### config.mk
export PLATFORM = asap7
export DESIGN_NAME = des_key_sched_dec
export DESIGN_NICKNAME = d
export VERILOG_FILES = /design/src/rtl/des_key_sched_dec.sv
export SDC_FILE = /design/constraint.sdc
export NUM_CORES = 1
export LEC_CHECK = 0
export BUFFER_PORTS_ARGS = -buffer_cell BUFx2_ASAP7_75t_R
export CORE_MARGIN = 0.5
export CORE_UTILIZATION = 30
export CORNER = TC
export CTS_BUF_LIST = BUFx8_ASAP7_75t_R
export CTS_CLUSTER_SIZE = 12
export DETAILED_ROUTE_END_ITERATION = 12
export GPL_TIMING_DRIVEN = 1
export RECOVER_POWER = 100
export SLEW_MARGIN = 20
export SYNTH_ARGS = -nofsm -noshare
export SYNTH_HDL_FRONTEND = slang
export SYNTH_SLANG_ARGS = --single-unit
### constraint.sdc
# times in ps, capacitances in fF
create_clock -name clk -period 260 [get_ports clk]
set_clock_uncertainty 20 [all_clocks]
set_input_delay 26 -clock clk [delete_from_list [all_inputs] [get_ports clk]]
set_output_delay 26 -clock clk [all_outputs]
set_load 2 [all_outputs]
### src/rtl/des_key_sched_dec.sv
// DES decryption key scheduler: emits K16..K1 one per handshake by right-rotating
// the PC-1 halves, so only the current C/D pair is stored.
module des_key_sched_dec #(
  parameter int unsigned NUM_ROUNDS = 16
) (
  input  logic        clk,
  input  logic        n_rst,
  input  logic        load,
  input  logic [63:0] key_in,
  input  logic        advance,
  output logic [47:0] subkey,
  output logic        subkey_valid,
  output logic [3:0]  round,
  output logic        busy,
  output logic        done
);

  typedef enum logic {IDLE, ACTIVE} state_t;

  // Tables hold DES bit numbers (1 = MSB) so they read like the standard.
  localparam int unsigned PC1_TAB [56] = '{
    57, 49, 41, 33, 25, 17,  9,  1, 58, 50, 42, 34, 26, 18,
    10,  2, 59, 51, 43, 35, 27, 19, 11,  3, 60, 52, 44, 36,
    63, 55, 47, 39, 31, 23, 15,  7, 62, 54, 46, 38, 30, 22,
    14,  6, 61, 53, 45, 37, 29, 21, 13,  5, 28, 20, 12,  4
  };

  localparam int unsigned PC2_TAB [48] = '{
    14, 17, 11, 24,  1,  5,  3, 28, 15,  6, 21, 10,
    23, 19, 12,  4, 26,  8, 16,  7, 27, 20, 13,  2,
    41, 52, 31, 37, 47, 55, 30, 40, 51, 45, 33, 48,
    44, 49, 39, 56, 34, 53, 46, 42, 50, 36, 29, 32
  };

  function automatic logic [55:0] pc1(input logic [63:0] k);
    logic [55:0] r;
    logic [5:0]  idx;
    r = '0;
    for (int unsigned i = 0; i < 56; i++) begin
      idx = 6'(64 - PC1_TAB[i]);
      r   = {r[54:0], k[idx]};
    end
    return r;
  endfunction

  function automatic logic [47:0] pc2(input logic [55:0] cd);
    logic [47:0] r;
    logic [5:0]  idx;
    r = '0;
    for (int unsigned i = 0; i < 48; i++) begin
      idx = 6'(56 - PC2_TAB[i]);
      r   = {r[46:0], cd[idx]};
    end
    return r;
  endfunction

  function automatic logic [27:0] rotr(input logic [27:0] h, input logic one);
    return one ? {h[0], h[27:1]} : {h[1:0], h[27:2]};
  endfunction

  state_t      state_q, state_d;
  logic [27:0] c_q, c_d, d_q, d_d;
  logic [47:0] subkey_q, subkey_d;
  logic [3:0]  round_q, round_d;
  logic        valid_q, valid_d, busy_q, busy_d, done_q, done_d;
  logic [55:0] cd_load;
  logic [27:0] c_rot, d_rot;
  logic        shift_one;

  always_comb begin
    state_d  = state_q;
    c_d      = c_q;
    d_d      = d_q;
    subkey_d = subkey_q;
    round_d  = round_q;
    valid_d  = valid_q;
    busy_d   = busy_q;
    done_d   = 1'b0;

    cd_load   = pc1(key_in);
    // Handshake at round r rotates by SHIFT(r+1); single steps fall at r = 15, 8, 1.
    shift_one = (round_q == 4'd15) || (round_q == 4'd8) || (round_q == 4'd1);
    c_rot     = rotr(c_q, shift_one);
    d_rot     = rotr(d_q, shift_one);

    if (load) begin
      state_d  = ACTIVE;
      c_d      = cd_load[55:28];
      d_d      = cd_load[27:0];
      subkey_d = pc2(cd_load);
      round_d  = 4'(NUM_ROUNDS - 1);
      valid_d  = 1'b1;
      busy_d   = 1'b1;
    end else if (state_q == ACTIVE && valid_q && advance) begin
      if (round_q != 4'd0) begin
        c_d      = c_rot;
        d_d      = d_rot;
        subkey_d = pc2({c_rot, d_rot});
        round_d  = round_q - 4'd1;
      end else begin
        state_d = IDLE;
        valid_d = 1'b0;
        busy_d  = 1'b0;
        done_d  = 1'b1;
      end
    end
  end

  always_ff @(posedge clk or negedge n_rst) begin
    if (!n_rst) begin
      state_q  <= IDLE;
      c_q      <= '0;
      d_q      <= '0;
      subkey_q <= '0;
      round_q  <= '0;
      valid_q  <= 1'b0;
      busy_q   <= 1'b0;
      done_q   <= 1'b0;
    end else begin
      state_q  <= state_d;
      c_q      <= c_d;
      d_q      <= d_d;
      subkey_q <= subkey_d;
      round_q  <= round_d;
      valid_q  <= valid_d;
      busy_q   <= busy_d;
      done_q   <= done_d;
    end
  end

  assign subkey       = subkey_q;
  assign subkey_valid = valid_q;
  assign round        = round_q;
  assign busy         = busy_q;
  assign done         = done_q;

endmodule

== Word-level counts from Yosys, hierarchy flattened ==
Cells that the tools add are included.

* Bits in writable memories: 0
* Bits in latches: 0
* ROM bits: 0
* Register bits after elaboration: 110
* Bits of input ports: 68
* Output and inout port bits: 55
* Memories kept: 0

* Multipliers: 0
* Bitwise gates (word level): 0
* Add/sub/neg operators: 1
* Order comparisons: 0
* Div/mod/pow operators: 0
* Shift-type cells: 0
* Reduce and logical (&&, ||, !) cells: 8
* Equality and inequality tests: 4
* Multiplexer cells: 20

{| class="wikitable"
|+ Operators by type and width
! cell !! number
|-
| 28-bit two-way mux || 8
|-
| 48-bit two-way mux || 3
|-
| 4-bit two-way mux || 3
|-
| 4-bit equality test, second input constant || 2
|-
| 1-bit two-way mux || 6
|-
| 4-bit by 1-bit equality test with 1-bit output, second input constant || 1
|-
| 2-bit AND reduction || 2
|-
| 2-bit nonzero test || 2
|-
| 4-bit nonzero test || 1
|-
| 4-bit by 1-bit subtractor with 4-bit output, second input constant || 1
|-
| 1-bit logical OR || 2
|-
| 2-bit inequality test, second input constant || 1
|-
| 1-bit logical AND || 1
|}

== Depth between registers and ports, before layout ==
Gate-level depths: netlist of the first run.

* Word-level depth: 7
* Gate-level depth with buffers: 7
* Depth with buffers taken out: 4

== Worst setup path before layout of the first run ==
OpenSTA, ideal clock, no wires.

* Path type: register to register
* Start: register round_q[2] (netlist: round[2])
* End: register c_q[8]
* Data required time: 231.5 ps
* Stages on the path, launching flop included: 8
* Data arrival time: 270.6 ps
* Period minus slack after synthesis: 299.1 ps
* Library setup time: 8.5 ps
* Slack: -39.1 ps
* Cell sequence: DFFASRHQNx1 BUFx6f OR4x1 BUFx6f BUFx6f OA211x2 OR4x1 OA211x2

* Cells in the longest elaborated chain, start to end: 7

{| class="wikitable"
|+ RTL lines
! what !! RTL line !! source
|-
| from (decl) || 64 || <nowiki>logic [3:0] round_q, round_d;</nowiki>
|-
| from (signal assigned) || 124 || <nowiki>round_q <= round_d;</nowiki>
|-
| 4-bit equality test || 82 || <nowiki>shift_one = (round_q == 4'd15) || (round_q == 4'd8) || (round_q == 4'd1);</nowiki>
|-
| 1-bit logical OR (2 in a row) || 82 ||
|-
| 28-bit two-way mux || 58 || <nowiki>return one ? {h[0], h[27:1]} : {h[1:0], h[27:2]};</nowiki>
|-
| 28-bit two-way mux || 95 || <nowiki>if (round_q != 4'd0) begin</nowiki>
|-
| 28-bit two-way mux || 94 || <nowiki>end else if (state_q == ACTIVE && valid_q && advance) begin</nowiki>
|-
| 28-bit two-way mux || 86 || <nowiki>if (load) begin</nowiki>
|-
| to (signal assigned) || 112 || <nowiki>c_q <= '0;</nowiki>
|-
| to (signal assigned) || 121 || <nowiki>c_q <= c_d;</nowiki>
|-
| to (decl) || 62 || <nowiki>logic [27:0] c_q, c_d, d_q, d_d;</nowiki>
|}

Several ways; a longest one is shown, not always the timed one. The select of a mux whose other input is x is not followed.
A chain may end at the register's enable or synchronous reset.

== Worst setup path after layout of the first run ==
* Start: register round_q[3] (netlist: round[3])
* End: register d_q[18]

* Cells in the longest elaborated chain, start to end: 7

{| class="wikitable"
|+ RTL lines
! what !! RTL line !! source
|-
| 4-bit equality test || 82 ||
|-
| 1-bit logical OR (2 in a row) || 82 ||
|-
| 28-bit two-way mux || 58 ||
|-
| 28-bit two-way mux || 95 ||
|-
| 28-bit two-way mux || 94 ||
|-
| 28-bit two-way mux || 86 ||
|-
| to (signal assigned) || 113 || <nowiki>d_q <= '0;</nowiki>
|-
| to (signal assigned) || 122 || <nowiki>d_q <= d_d;</nowiki>
|-
| to (decl) || 62 ||
|}

Several ways; a longest one is shown, not always the timed one. The select of a mux whose other input is x is not followed.

==> metrics.csv, run 1 <==
metric,value,unit
Syn Area/Cell,0.1267,um^2
Sw Ratio,33.65,%
most frequent cells in the layout,"220 x BUFx2, 74 x OA211x2, 65 x INVx1, 62 x DFFASRHQNx1, 62 x TIEHIx1",
Power Internal,0.6102,mW
chip height,15.87,um
global-route total usage across every layer,8.848,%
Rel. slew slack,66.57,%
remaining routing DRC violations,0,
drt first pass iters,4,
routed wire length,1805,um
pre-CTS setup slack,-50.84,ps
WL M4,219,um
n_diodes,0,
Hold Path Class,primary input to flop,
# IOs,123,
Crit path arrival time,323,ps
final worst slack,-47.57,ps
CTS Root Cell,BUFx8,
period utilization,118.3,%
sequential power share,32.7,%
post-route cell area,90.92,um^2
final-report hold violation count,0,
share of post-route cells with drive strength above 1,54.56,%
hold path startpoint,key_in[49],
"Clk pin slew, worst setup/hold paths",15,ps
DRT iter0 DRCs,141,
cell area after synthesis,66.37,um^2
sequential area share after synthesis,35.41,%
Cell variety after synth,27,
final antenna-violating net count,0,
Worst Max-Slew Pin Slew,107.0,ps
startpoint class of the critical path,flop,
largest net degree at the start of global routing,39,
Pwr Density,10120,nW/um^2
worst-path fanout max,15,
Final Wtd Congestion,0.5529,
Mapped Cells,524,
fill count,1134,
Die Width,15.87,um
clock latency at the later pin of the worst-skew pair,54,ps
final setup fails,57,
Core Box Area,215.7,um^2
CTS tree,built,
failing checks,negative setup slack,
"Data required, critical path",275,ps
DR WL/cell,2.010,um
Max Slew Vio Count,0,
Sum Neg Setup Slack,-2466,ps
slowest CP cell,DFFASRHQNx1,
Congestion Overflow GR,0,
endpoint class of the critical path,flop,
top sig layer,M5,
Ys Warns,1,
number of vias per cell,6.894,
Combinational Power Share,41.5,%
cell mode on critical path,BUFx3,
die area,252.0,um^2
Leak,70.42,nW
reg-to-reg critical path startpoint,round[3],
RSZ-0062 raised after global routing,yes,
net load switching power,0.3095,mW
Max clock buf depth,2,
routed wl M3,873,um
global-route wire length before repair,2835,um
Clock Sinks,62,
row count,54,
vias in the first global route,5745,
crit-path max cell delay,61,ps
Buffers on Ports,114,
Tmin final,307.6,ps
DRT M2 WL,677,um
Detailed Place HPWL,1207,um
Worst VDD drop,3870,uV
CP Cell Sequence,"BUFx3, OR4x2, BUFx3, OAI21x1, BUFx6f, AO221x1, OA211x2",
Pwr Total,0.9197,mW
crit path from,round[3],
Max H-tree Level,3,
run status,"complete, but fails checks",
Seq cells post-synth,62,
"most common cell after layout, fill and taps aside",BUFx2,
Layout Area Growth over Synthesis,37.00,%
fmax,3251,MHz
clock network power share,25.8,%
Via Count,6191,
post-place instance area,78.06,um^2
MaxCap Viol Count,0,
CTS buffer count,9,
initial core utilization,30.76,%
nets,853,
Crit Path Class,flop to flop,
-- Yosys cell counts --
cell type / instances / area [um^2]
AND2x2: 3 / 0.2624
AND3x1: 24 / 2.100
AND4x1: 2 / 0.2041
AO211x2: 2 / 0.4666
AO21x1: 3 / 0.2624
AO221x1: 33 / 4.811
AOI21x1: 1 / 0.1166
BUFx12f: 1 / 0.2624
BUFx2: 92 / 6.707
BUFx3: 6 / 0.5249
BUFx6f: 4 / 0.5832
DFFASRHQNx1: 62 / 23.50
INVx1: 64 / 2.799
NAND2x1: 4 / 0.3499
NAND3x1: 1 / 0.1604
NOR2x1: 23 / 2.012
NOR3x1: 1 / 0.1604
OA211x2: 74 / 8.631
OA21x2: 34 / 3.470
OA221x2: 3 / 0.6998
OA31x2: 1 / 0.2187
OAI21x1: 1 / 0.1166
OR3x1: 58 / 5.074
OR4x1: 23 / 2.347
TIEHIx1: 1 / 0.04374
XNOR2x2: 2 / 0.3208
XOR2x2: 1 / 0.1604
-- layer usage --
metal	vias up	track usage, %
M1	2301	-
M2	3373	20.91
M3	469	18.03
M4	48	2.410
M5	0	1.692
M6	0	0
M7	-	0
-- sequential cells by signal, indices dropped and copies added (netlist names) --
signal and flops:
round 4, busy 1, d_q 27, done 1, c_q 27, subkey 2
-- worst max-delay path, delay by kind of cell (launching register included) --
kind,cells,cell delay [ps]
buffers and inverters,3,81
AO/OA/AOI/OAI,3,71
flip-flops,1,61
AND/OR/NAND/NOR,1,54
-- area by class of cell --
type	count	area, um^2	share of cell area [%]
Multi-Input combinational cell	294	32.27	35.49
Timing Repair Buffer	292	24.44	26.88
Sequential cell	62	23.50	25.85
Tap cell	108	3.149	3.464
Inverter	64	2.872	3.159
Tie cell	62	2.712	2.983
Clock buffer	9	1.575	1.732
Clock inverter	7	0.4082	0.4490
-- logic make-up after synthesis --
kind of cell | Yosys count | synth area share (%)
buf+inv | 167 | 16.39
compound gates | 152 | 28.32
other cells | 1 | 0.06591
flops | 62 | 35.41
simple gates | 139 | 19.09
xor+xnor | 3 | 0.7250
-- per-stage QoR --
step                hold WS, ps  cells  util [%]
floorplan                -15.16    585         -
global placement          26.99    753     36.19
detailed placement        26.75    753     36.19
CTS                     0.04813    884     41.64
global route             0.2471    898     42.15
finish                    2.024    898     42.15
-- repair_timing --
action | 4_1_cts | 5_1_grt
resized for setup | 28 | 6
pin swaps | 11 | 9
setup buffers | 16 | 4
hold buffers | 95 | 11
cloned | 4 | 0
setup endpoints to repair | 58 | 61
endpoints found under the hold margin | 77 | 11
-- worst paths after layout --
path	end	slack, ps	cells after the start
hold reg to reg	done	73	3
setup reg to reg	d_q[18]	-48	7
max in group asynchronous	c_q[4]	170	4
hold / removal	d_q[21]	2	3
min in group asynchronous	d_q[19]	16	4
setup / recovery	d_q[18]	-48	7
-- power by group through the flow --
stage	Combinational, mW	Sequential (mW)	Clock, mW
after floorplan	0.270	0.304	0
after global placement	0.330	0.306	0
after detailed placement	0.332	0.306	0
after CTS	0.378	0.301	0.242
after global routing	0.399	0.302	0.252
final	0.381	0.301	0.238
No activity file was read; power rests on OpenSTA's default activity.
==> run 2: changes to the inputs <==
Settings changed: ABC_AREA from default to 1.
==> run 2 against run 1 <==
  * The flow still finishes with violations (negative setup slack)
  * Sequential power is 22% higher
  * Clock power down 3%
  * Final area increased by 18%
  * Die area grew 24%
  * Critical path depth shrank 1
  * Area after synthesis increased by 26%
  * Wire length grew 5.9%
  * Highest routed layer unchanged
  * Worst setup slack improved by 29 ps
  * Count of clock-buffer cells in the layout did not move
==> metrics.csv, run 2 <==
metric,value,unit,change
run status,"complete, but fails checks",,
failing checks,negative setup slack,,
cell area after synthesis,83.43,um^2,+26%
storage element area,23.50,um^2,unchanged
n_diodes,0,,unchanged
row count,61,,+13%
period utilization,107.3,%,-11 points
number of vias per cell,6.467,,-6.2%
drt first pass iters,4,,unchanged
hold_ws,3.469,ps,+1.445 ps
Pwr Total,1.032,mW,+12%
share of post-route cells with drive strength above 1,33.65,%,-21 points
CTS Root Cell,BUFx8,,
Sum Neg Setup Slack,-599.8,ps,+1866 ps
Die Width,17.68,um,+11%
worst-path fanout max,21,,+6
Max clock buf depth,2,,unchanged
post-route cell area,107.3,um^2,+18%
most frequent cell after synthesis,OAI21x1,,
Max Slew Vio Count,0,,unchanged
Cell variety after synth,27,,unchanged
Hold Path Class,primary input to flop,,
WL M4,137,um,-37%
Layout Area Growth over Synthesis,28.56,%,
largest net degree at the start of global routing,115,,+190%
Syn Area/Cell,0.1282,um^2,+1.2%
"Data required, critical path",275,ps,about the same
Leak,85.10,nW,+21%
pre-CTS setup slack,-15.98,ps,+34.86 ps
MaxCap Viol Count,0,,unchanged
Worst Max-Slew Pin Slew,158.5,ps,+51.56 ps
routed wire length,1912,um,+5.9%
global-route wire length before repair,2987,um,+5.4%
Rel. slew slack,50.46,%,-16 points
Pwr Density,9621,nW/um^2,-4.9%
CTS tree,built,,
DRT iter0 DRCs,168,,+19%
Via Count,6286,,+1.5%
startpoint class of the critical path,flop,,
sequential area share after synthesis,28.17,%,-7.2 points
die area,312.4,um^2,+24%
nets,914,,+7.2%
chip height,17.68,um,+11%
# IOs,123,,unchanged
"most common cell after layout, fill and taps aside",BUFx2,,
vias in the first global route,5936,,+3.3%
global-route total usage across every layer,7.366,%,-1.5 points
Core Box Area,273.9,um^2,+27%
routed wl M3,957,um,+9.6%
area of the multi-input gates,49.47,um^2,+53%
initial core utilization,30.46,%,-0.31 points
Ys Warns,1,,unchanged
top sig layer,M5,,
CTS buffer count,9,,unchanged
Buffers on Ports,114,,unchanged
Clock Sinks,62,,unchanged
clock latency at the later pin of the worst-skew pair,54,ps,about the same
fmax,3585,MHz,+10%
DRT M2 WL,782,um,+16%
Tmin final,278.9,ps,-28.64 ps
final-report hold violation count,0,,unchanged
ys async rst share,100.0,%,unchanged
Final Wtd Congestion,0.5301,,-4.1%
final antenna-violating net count,0,,unchanged
Crit Path Class,flop to flop,,
final worst slack,-18.93,ps,+28.64 ps
RSZ-0062 raised after global routing,yes,,
Congestion Overflow GR,0,,unchanged
"top cells by area, synth","DFFASRHQNx1 28%, OAI21x1 16%, NAND3x1 11%",,
post-place instance area,92.79,um^2,+19%
Synth top area share,28.17,%,-7.2 points
Max H-tree Level,3,,unchanged
leading area contributor after synthesis,DFFASRHQNx1,,
"Clk pin slew, worst setup/hold paths",16,ps,about the same
remaining routing DRC violations,0,,unchanged
most frequent cells in the layout,"176 x BUFx2, 113 x OAI21x1, 62 x DFFASRHQNx1, 62 x TIEHIx1, 61 x AO21x1",,
Seq cells post-synth,62,,unchanged
Worst VDD drop,3996,uV,+3.3%
most frequent cells after synthesis,"113 x OAI21x1, 77 x BUFx2, 62 x DFFASRHQNx1, 61 x AO21x1, 59 x NOR2x1",,
Crit path arrival time,294,ps,-29 ps
Mapped Cells,651,,+24%
Synth Flop Type,DFFASRHQNx1,,
DR WL/cell,1.967,um,-2.1%
final setup fails,56,,-1.8%
endpoint class of the critical path,flop,,
Detailed Place HPWL,1261,um,+4.5%
fill count,1378,,+22%
-- run 2: per-stage QoR --
stage / utilization [%] / std cells
5_1_grt: 39.15 / 972
3_5_place_dp: 33.87 / 879
6_report: 39.15 / 972
2_1_floorplan: - / 712
3_3_place_gp: 33.87 / 879
4_1_cts: 37.76 / 963
-- run 2: critical path, cell delays in order, from the launching register on --
cell	delay, ps
DFFASRHQNx1	75
NOR2x1	25
NAND2x2	24
BUFx10	39
NAND3x1	33
AOI21x1	14
OAI21x1	15
-- run 2: final timing paths --
check,start,to,slack (ps),cells past startpoint
max,round[1],d_q[6],-19,6
min,key_in[2],d_q[19],3,5
max reg2reg,round[1],d_q[6],-19,6
min reg2reg,busy,busy,56,2
max in group asynchronous,n_rst,d_q[10],168,4
min in group asynchronous,n_rst,c_q[6],18,4
-- run 2: repair_timing --
action	in CTS	in global routing
hold buffers	60	0
pin swaps	8	24
endpoints found under the hold margin	79	0
cloned	4	6
endpoints found under the setup margin	56	57
gates resized for setup	36	42
setup buffers	5	4
-- run 2: cell type report --
class,instances,area share [%]
Sequential cell,62,21.91
Multi-Input combinational cell,417,46.13
Timing Repair Buffer,235,21.79
Tie cell,62,2.529
Clock inverter,6,0.2719
Tap cell,122,3.317
Inverter,59,2.583
Clock buffer,9,1.468
-- run 2: power by group --
part	switching [mW]	internal (mW)	leakage (nW)
logic	0.227	0.206	71.4
registers	0.0769	0.290	11.3
clock network	0.110	0.122	2.35
total	0.414	0.618	85.1
-- run 2: kinds of logic (layout without fill, tap and decap cells) --
family                    after synthesis  in the layout  share of synthesized area, %
other                                   1             62                       0.05243
AOI/OAI and AO/OA                     232            232                         30.29
DFF                                    62             62                         28.17
buffers and inverters                 171            309                         16.71
xor gates and xnor gates                2              2                        0.4194
and+or+nand+nor                       183            183                         24.36
-- run 2: routing by layer --
metal	vias to the layer above	track usage [%]
M5	0	1.320
M1	2435	-
M6	0	0
M4	64	2.559
M7	-	0
M3	297	14.72
M2	3490	17.32
==> run 3: changes to the inputs <==
Settings changed: CORE_MARGIN 0.5 to default.
==> run 3 against run 2 <==
  * The flow still finishes with violations (negative setup slack)
  * Wire length decreased by 2.2%
  * Non-clock buffer count decreased by 21
  * Die area increased by 12%
  * Final area decreased by 6.2%
  * Maximum frequency increased by 3.6%
  * Count of clock-buffer cells in the layout unchanged
  * Via count decreased by 2.2%
  * Critical path type unchanged
==> metrics.csv, run 3 (synthesis gave the netlist of run 2 again) <==
metric,value,unit,change
CTS tree,built,,
final setup fails,56,,unchanged
Buffers on Ports,114,,unchanged
Pwr Total,0.9963,mW,-3.4%
initial core utilization,30.46,%,unchanged
nets,893,,-2.3%
final antenna-violating net count,0,,unchanged
Crit Path Class,flop to flop,,
clock latency at the later pin of the worst-skew pair,54,ps,about the same
Core Box Area,273.9,um^2,unchanged
Clock Sinks,62,,unchanged
reg-to-reg critical path startpoint,round[3],,
n_diodes,0,,unchanged
final-report hold violation count,0,,unchanged
number of vias per cell,6.464,,about the same
worst-path fanout max,26,,+24%
Worst VDD drop,4041,uV,+1.1%
Congestion Overflow GR,0,,unchanged
net load switching power,0.3957,mW,-4.4%
MaxCap Viol Count,0,,unchanged
largest net degree at the start of global routing,115,,unchanged
final worst slack,-9.192,ps,+9.739 ps
clock network power share,23.7,%,+1.2 points
post-route cell area,100.6,um^2,-6.2%
Combinational Power Share,40.4,%,-1.5 points
Final Wtd Congestion,0.5213,,-1.7%
fmax,3715,MHz,+3.6%
hold path startpoint,key_in[30],,
routed wl M3,903,um,-5.6%
global-route wire length before repair,2993,um,+0.20%
routed wire length,1869,um,-2.2%
Worst Hold Depth,5,,unchanged
drt first pass iters,3,,-1
Buf/Inv on CP,3,,+2
fill count,1413,,+2.5%
crit-path max cell delay,59,ps,-16 ps
Pwr Density,9908,nW/um^2,+3.0%
post-place instance area,91.80,um^2,-1.1%
Hold Path Class,primary input to flop,,
CTS Root Cell,BUFx8,,
period utilization,103.5,%,-3.7 points
CP Cell Sequence,"BUFx6f, AND2x2, AO21x2, INVx3, BUFx12f, OR3x1, OAI21x1",,
"Data required, critical path",274,ps,about the same
Die Width,18.68,um,+5.7%
"Clk pin slew, worst setup/hold paths",16,ps,about the same
Layout Area Growth over Synthesis,20.53,%,
Max Slew Vio Count,0,,unchanged
Tmin final,269.2,ps,-9.739 ps
Sw Ratio,39.72,%,-0.40 points
worst r2r dst,c_q[12],,
Power Internal,0.6005,mW,-2.8%
DR WL/cell,1.965,um,about the same
share of post-route cells with drive strength above 1,29.43,%,-4.2 points
"most common cell after layout, fill and taps aside",BUFx2,,
Worst Max-Slew Pin Slew,317.4,ps,+158.8 ps
run status,"complete, but fails checks",,
RSZ-0062 raised after global routing,yes,,
Hold EP,c_q[16],,
Rel. slew slack,0.8225,%,-50 points
# IOs,123,,unchanged
DRT iter0 DRCs,106,,-37%
Leak,73.72,nW,-13%
global-route total usage across every layer,6.688,%,-0.68 points
failing checks,negative setup slack,,
Via Count,6147,,-2.2%
Max H-tree Level,3,,unchanged
Detailed Place HPWL,1267,um,+0.45%
row count,61,,unchanged
startpoint class of the critical path,flop,,
DRT M2 WL,760,um,-2.8%
die area,348.8,um^2,+12%
vias in the first global route,5899,,-0.62%
FF-to-FF path depth,7,,+1
CTS buffer count,9,,unchanged
chip height,18.68,um,+5.7%
slowest CP cell,DFFASRHQNx1,,
most frequent cells in the layout,"173 x BUFx2, 113 x OAI21x1, 62 x DFFASRHQNx1, 62 x TIEHIx1, 61 x AO21x1",,
Crit path arrival time,283,ps,-11 ps
sequential power share,35.9,%,+0.3 points
remaining routing DRC violations,0,,unchanged
Max clock buf depth,2,,unchanged
CP top delay family,buffers and inverters,,
WL M4,147,um,+7.3%
r2r setup slk,-9,ps,+10 ps
endpoint class of the critical path,flop,,
## run 3: repair_timing
action	4_1_cts	5_1_grt
pin swaps	13	18
setup endpoints to repair	56	57
hold buffers	59	0
endpoints found under the hold margin	119	0
gates resized for setup	21	10
cloned	2	0
setup buffers	1	0
## run 3: how the worst max path moves through the flow
stage               startpoint      end  slack (ps)  depth (start not counted)
global route          round[1]  c_q[14]         -15                          7
floorplan             round[1]  d_q[10]         0.2                          8
CTS                   round[0]  c_q[17]          -5                          7
detailed placement    round[1]  d_q[16]         -16                          7
global placement      round[0]  c_q[12]         -11                          7
finish                round[3]  c_q[12]          -9                          7
## run 3: tightest hold or removal path: stages
cell     delay (ps)
BUFx2            15
BUFx2            18
NOR2x1            9
AO21x1           15
OAI21x1           9
## run 3: metal layers
metal,global-route usage (%),part of all wire (%),vias up
M7,0,0,-
M3,13.00,48,274
M1,-,-,2412
M2,15.77,41,3404
M6,0,0,0
M5,1.626,3.1,0
M4,2.356,7.9,57
## run 3: stage by stage
stage / util [%] / cells / setup TNS (ps) / hold slack, ps / setup slack [ps]
global route: 36.71 / 951 / -690.4 / 1.900 / -15.40
finish: 36.71 / 951 / -340.1 / 3.232 / -9.192
CTS: 36.24 / 950 / -162.3 / 1.221 / -5.409
floorplan: - / 712 / 0 / -15.16 / 0.2157
global placement: 33.51 / 873 / -496.5 / 38.00 / -11.12
detailed placement: 33.51 / 873 / -652.5 / 40.10 / -16.31
## run 3: final cells by class
class / count / area [um^2] / area share, %
tie: 62 / 2.712 / 2.697
timing repair buffer: 214 / 19.74 / 19.63
clock buffer: 9 / 1.575 / 1.566
clock inverter: 6 / 0.3645 / 0.3625
multi-input combinational: 417 / 46.38 / 46.12
tap: 122 / 3.558 / 3.538
sequential: 62 / 23.50 / 23.37
inverter: 59 / 2.726 / 2.711
## run 3: power groups by stage
stage | logic (mW) | clock network (mW) | registers (mW)
3_3_place_gp | 0.378 | 0 | 0.362
5_1_grt | 0.426 | 0.252 | 0.362
6_report | 0.402 | 0.236 | 0.358
2_1_floorplan | 0.333 | 0 | 0.352
4_1_cts | 0.403 | 0.242 | 0.357
3_5_place_dp | 0.379 | 0 | 0.363
